$ cat src/rtl/uart_tx_arbiter.sv
// Round-robin packet arbiter sharing one uart_tx serializer among NUM_REQ
// byte-stream requesters. A granted requester keeps the serializer until the
// byte flagged req_last has gone out on the line.
// Optional build macro: UART_TX_ARB_TIMEOUT_EN releases a packet lock once it
// has sat idle for TIMEOUT_CYCLES cycles and pulses timeout_err.
module uart_tx_arbiter #(
  parameter int unsigned NUM_REQ        = 4,
  parameter int unsigned TIMEOUT_CYCLES = 4096
) (
  input  logic                   clk,
  input  logic                   rst_n,
  input  logic [NUM_REQ-1:0]     req_valid,
  input  logic [8*NUM_REQ-1:0]   req_data,
  input  logic [NUM_REQ-1:0]     req_last,
  output logic [NUM_REQ-1:0]     req_ready,
  output logic                   tx_start,
  output logic [7:0]             tx_data,
  input  logic                   tx_busy,
  output logic [NUM_REQ-1:0]     grant,
  output logic                   pkt_active,
  output logic                   timeout_err
);

  localparam int unsigned PTR_W = (NUM_REQ > 1) ? $clog2(NUM_REQ) : 1;

  // Reject configurations outside the supported range at elaboration.
  if (NUM_REQ < 1 || NUM_REQ > 8 || TIMEOUT_CYCLES < 1) begin : g_param_check
    $error("uart_tx_arbiter: NUM_REQ must be 1..8 and TIMEOUT_CYCLES >= 1");
  end

  typedef enum logic [2:0] {
    ST_IDLE      = 3'd0,
    ST_LOAD      = 3'd1,
    ST_START     = 3'd2,
    ST_WAIT_BUSY = 3'd3,
    ST_WAIT_DONE = 3'd4,
    ST_HOLD      = 3'd5
  } state_t;

  state_t             state_q, state_d;
  logic [NUM_REQ-1:0] grant_d;
  logic [PTR_W-1:0]   g_idx_q, g_idx_d;
  logic [PTR_W-1:0]   rr_ptr_q, rr_ptr_d;
  logic               last_q, last_d;
  logic               pkt_active_d;
  logic [7:0]         tx_data_d;
  logic               accept;
  logic               arb_found;
  logic [PTR_W-1:0]   arb_sel;

`ifdef UART_TX_ARB_TIMEOUT_EN
  localparam int unsigned CNT_W = $clog2(TIMEOUT_CYCLES + 1);
  logic [CNT_W-1:0] cnt_q, cnt_d;
  logic             timeout_d;
`endif

  // (base + off) modulo NUM_REQ; off never exceeds NUM_REQ.
  function automatic logic [PTR_W-1:0] wrap_add(input logic [PTR_W-1:0] base,
                                                input int unsigned off);
    int unsigned k;
    k = 32'(base) + off;
    if (k >= NUM_REQ) k = k - NUM_REQ;
    return PTR_W'(k);
  endfunction

  // Next-state, handshake and next-register-value logic.
  always_comb begin
    state_d      = state_q;
    grant_d      = grant;
    g_idx_d      = g_idx_q;
    rr_ptr_d     = rr_ptr_q;
    last_d       = last_q;
    pkt_active_d = pkt_active;
    tx_data_d    = tx_data;
    req_ready    = '0;
    accept       = 1'b0;
    arb_found    = 1'b0;
    arb_sel      = rr_ptr_q;
`ifdef UART_TX_ARB_TIMEOUT_EN
    cnt_d        = cnt_q;
    timeout_d    = 1'b0;
`endif

    // First valid requester at or after rr_ptr, wrapping.
    for (int unsigned i = 0; i < NUM_REQ; i++) begin
      if (!arb_found && req_valid[wrap_add(rr_ptr_q, i)]) begin
        arb_found = 1'b1;
        arb_sel   = wrap_add(rr_ptr_q, i);
      end
    end

    unique case (state_q)
      ST_IDLE: begin
        if (arb_found) begin
          grant_d          = '0;
          grant_d[arb_sel] = 1'b1;
          g_idx_d          = arb_sel;
          state_d          = ST_LOAD;
        end
      end

      ST_LOAD: begin
        // A busy serializer here means external misuse: stall acceptance.
        accept             = req_valid[g_idx_q] && !tx_busy;
        req_ready[g_idx_q] = accept;
        if (accept) begin
          tx_data_d    = req_data[8*g_idx_q +: 8];
          last_d       = req_last[g_idx_q];
          pkt_active_d = 1'b1;
          state_d      = ST_START;
`ifdef UART_TX_ARB_TIMEOUT_EN
          cnt_d        = '0;
`endif
        end
`ifdef UART_TX_ARB_TIMEOUT_EN
        else if (pkt_active && !req_valid[g_idx_q]) begin
          if (cnt_q == CNT_W'(TIMEOUT_CYCLES - 1)) begin
            timeout_d    = 1'b1;
            cnt_d        = '0;
            grant_d      = '0;
            pkt_active_d = 1'b0;
            rr_ptr_d     = wrap_add(g_idx_q, 1);
            state_d      = ST_IDLE;
          end else begin
            cnt_d = cnt_q + CNT_W'(1);
          end
        end
`endif
      end

      ST_START: state_d = ST_WAIT_BUSY;

      // uart_tx registers busy, so it shows up one cycle after tx_start.
      ST_WAIT_BUSY: begin
        if (tx_busy) state_d = ST_WAIT_DONE;
      end

      ST_WAIT_DONE: begin
        if (!tx_busy) begin
          if (last_q) begin
            grant_d      = '0;
            pkt_active_d = 1'b0;
            rr_ptr_d     = wrap_add(g_idx_q, 1);
            state_d      = ST_IDLE;
          end else begin
            state_d = ST_HOLD;
          end
        end
      end

      ST_HOLD: state_d = ST_LOAD;

      default: state_d = ST_IDLE;
    endcase
  end

  // State and registered outputs.
  always_ff @(posedge clk or negedge rst_n) begin
    if (!rst_n) begin
      state_q    <= ST_IDLE;
      grant      <= '0;
      g_idx_q    <= '0;
      rr_ptr_q   <= '0;
      last_q     <= 1'b0;
      pkt_active <= 1'b0;
      tx_data    <= '0;
      tx_start   <= 1'b0;
    end else begin
      state_q    <= state_d;
      grant      <= grant_d;
      g_idx_q    <= g_idx_d;
      rr_ptr_q   <= rr_ptr_d;
      last_q     <= last_d;
      pkt_active <= pkt_active_d;
      tx_data    <= tx_data_d;
      tx_start   <= (state_d == ST_START);
    end
  end

`ifdef UART_TX_ARB_TIMEOUT_EN
  // Idle-lock counter and its one-cycle release pulse.
  always_ff @(posedge clk or negedge rst_n) begin
    if (!rst_n) begin
      cnt_q       <= '0;
      timeout_err <= 1'b0;
    end else begin
      cnt_q       <= cnt_d;
      timeout_err <= timeout_d;
    end
  end
`else
  assign timeout_err = 1'b0;
`endif

endmodule
$ cat config.mk
export PLATFORM = asap7
export DESIGN_NAME = uart_tx_arbiter
export DESIGN_NICKNAME = d
export VERILOG_FILES = /design/src/rtl/uart_tx_arbiter.sv
export SDC_FILE = /design/constraint.sdc
export NUM_CORES = 1
export LEC_CHECK = 0
export ABC_AREA = 1
export BUFFER_PORTS_ARGS = -buffer_cell BUFx3_ASAP7_75t_R
export CAP_MARGIN = 0
export CORE_ASPECT_RATIO = 0.6
export CORE_MARGIN = 0.5
export CORE_UTILIZATION = 49
export CORNER = WC
export CTS_BUF_LIST = BUFx4_ASAP7_75t_R
export DETAILED_ROUTE_END_ITERATION = 7
export PLACE_DENSITY = 0.8
export SLEW_MARGIN = 40
export SYNTH_ARGS = -nofsm -noshare
export SYNTH_HDL_FRONTEND = slang
export SYNTH_SLANG_ARGS = --single-unit
$ cat constraint.sdc
# times in ps, capacitances in fF
create_clock -name clk -period 410 [get_ports clk]
set_input_delay 61.5 -clock clk [delete_from_list [all_inputs] [get_ports clk]]
set_output_delay 61.5 -clock clk [all_outputs]
set_load 3 [all_outputs]
==> results.cfg <==
[floorplanning]
die_w_microns = 10.4
ios = 62
start_util_pct = 51.7
core_area_sq_um = 50.7
num_rows = 20
dieArea_sq_um = 69.7
die_h_microns = 6.67

[final_layout]
final_cell_mix = BUFx3 (68), BUFx2 (28), INVx1 (27)
area_growth_pct = 47.0
fin_nets = 369
finalNonFillerCells = 365
multi_input_area_sq_um = 16.4
final_common_cell = BUFx3
drive_gt1_share_pct = 48.3
postLayoutCoreUtil_pct = 76.0
n_fill_cell = 249
seq_area_sq_um = 8.34
antennaDiodeCount = 0

[global_routing]
grt_pass1_vias = 2194
grt_max_degree = 23
grt_pass1_wl_microns = 948
grt_usage_pct = 10.7
overflow = 0

[timing]
worst_pin_slew_ps = 98.4
postLayoutSetupSlackWorst_ps = -112
period_share_pct = 127
period_minus_slack_ps = 522
setup_tns_ps = -1501
hold_ws_ps = 7.83
fmax_mhz = 1910
max_slew_margin_pct = 69.2
finalSetupViolations = 23
hold_viol = 0
rsz0062_at_grt = true
drv_slew = 0
finClkSkew_ps = 4.25

[pwr]
leakagePower_nw = 462
p_total_mw = 0.424
p_sw_share_pct = 45.0
p_int_mw = 0.233
power_density_nw_per_um2 = 11000
ir_worst_vdd_uv = 5180
switchingPower_mw = 0.191
seq_power_share_pct = 20.9
power.clock.fraction_pct = 6.3
comb_power_share_pct = 72.8

[yosys]
avgSynthCellArea_sq_um = 0.130
yosys.area_share.simple_pct = 29.2
ys_ff_latch = 22
ys_warn_count = 1
synth_adder_area_share_pct = 0
ys_types = 34
synth_area_leader_cell = DFFASRHQNx1
netlist.area_leader.share_pct = 31.8
synth_comb_area_leader = simple AND/OR/NAND/NOR gates
synth_xor_area_share_pct = 1.89
synth_compound_area_share_pct = 26.4
synth_area_sq_um = 26.2
synthTopCellsByArea = DFFASRHQNx1 (32%), NOR2x1 (8.0%), OAI21x1 (6.2%)
syn_inst = 202
ys_seq_area_share_pct = 31.8

[critical_path]
critPathKind = flip-flop to primary output
worstPathRequired_ps = 349
setup.worst_path.start_class = flip-flop
critPathMaxFanout = 6
critPathArrivalTime_ps = 461
end_kind = primary output

[clocking]
clk_pin_slew_ps = 38
clockRootBuffer = BUFx4
cts_sinks = 22
cts_buffers = 3
clk_path_buf_depth = 2
cts_tree = built
htreeDepth = 1
clk_latency_ps = 76

[drt]
vias = 2237
wl_per_cell_microns = 1.59
ant_nets = 0
wl_microns = 579
drc = 0
viasPerCell = 6.13
first_iter_violations = 53
drt_pass1_iterations = 3

[status]
failed_checks = negative setup slack
status = complete, but fails checks

[placement]
io_buffers = 60
hpwl_microns = 458
gp_congestion = 0.544
place_inst = 340

[run]
max-cap-violations = 0

[hold_path]
hp-class = input pin to asynchronous set/reset pin
==> critical path, stage by stage (launching register included) <==
cell         delay [ps]
DFFASRHQNx1         124
INVx1                30
NOR2x1               23
AO22x2               37
NOR2x1               16
OR3x1                55
NOR2x2               37
AND2x4               37
BUFx6f               24
==> routing by layer <==
layer,global-route usage (%),routed length (microns),vias up
M1,-,-,883
M2,26.7,226,1161
M3,19.5,261,155
M4,4.67,72,38
M5,1.75,18,0
M6,0,0,0
M7,0,0,-
==> Yosys cell counts (all sizes together) <==
cell	number
AND2	10
AND3	3
AO21	14
AO22	11
AO221	5
AO32	1
AOI21	3
AOI211	1
AOI22	1
AOI221	5
BUF	10
DFFASRHQN	22
INV	34
NAND2	21
NAND3	6
NOR2	26
OA21	1
OAI21	14
OR2	4
OR3	4
OR5	1
TIEHI	1
TIELO	1
XNOR2	1
XOR2	2
==> area by class of cell <==
class                           instances  share of cell area (%)
Clock inverter                          1                   0.189
Clock buffer                            3                   0.794
Tap cell                               40                    3.02
Multi-Input combinational cell        134                    42.4
Inverter                               34                    4.42
Sequential cell                        22                    21.6
Timing Repair inverter                  1                   0.151
Tie cell                               23                    2.61
Timing Repair Buffer                  107                    24.8
==> cell families (layout without fill, tap and decap cells) <==
| logic type | count (synthesis) | in the layout |
|---|---|---|
| simple gates | 75 | 75 |
| compound gates | 56 | 56 |
| buf+inv | 44 | 146 |
| flops | 22 | 22 |
| xor+xnor | 3 | 3 |
| other cells | 2 | 23 |
==> state kept, by name, summed over array words and instances, names as in the netlist <==
register    count
grant           4
last_q          1
tx_data         8
state_q         3
g_idx_q         2
pkt_active      1
tx_start        1
rr_ptr_q        2
==> power by group through the flow <==
| stage | combinational [mW] | clock, mW | sequential [mW] |
|---|---|---|---|
| floorplan | 0.202 | 0 | 0.0896 |
| global placement | 0.258 | 0 | 0.0906 |
| detailed placement | 0.262 | 0 | 0.0906 |
| CTS | 0.300 | 0.0269 | 0.0891 |
| global route | 0.322 | 0.0281 | 0.0901 |
| finish | 0.309 | 0.0269 | 0.0886 |
==> worst paths after layout <==
check                                            start                 endpoint  slack [ps]  cells after the start
max in group asynchronous                        rst_n  rr_ptr_q[1]$_DFFE_PN0P_         372                      2
min in group clk                          req_data[18]   tx_data[2]$_DFFE_PN0P_          40                      4
worst max-delay path            g_idx_q[0]$_DFFE_PN0P_             req_ready[2]        -112                      8
worst min register to register    grant[0]$_DFFE_PN0P_     grant[0]$_DFFE_PN0P_         104                      2
worst min-delay path                             rst_n       last_q$_DFFE_PN0P_           8                      2
worst max register to register  g_idx_q[0]$_DFFE_PN0P_   tx_data[3]$_DFFE_PN0P_         -68                     10
==> metrics by stage <==
step | setup slack [ps] | cell area, sq um
2_1_floorplan | -60.9 | 27.5
3_3_place_gp | -53.0 | 34.8
3_5_place_dp | -68.0 | 34.8
4_1_cts | -114 | 38.0
5_1_grt | -127 | 38.6
6_report | -112 | 38.6
==> repair_timing <==
item                                    CTS  global route
endpoints found under the hold margin    22             0
hold buffers                              1             0
endpoints found under the setup margin   23            23
setup buffers                            15             4
cloned                                    1             1
pin swaps                                27            12
resized for setup                        33             7
No activity file was read; power rests on OpenSTA's default activity.
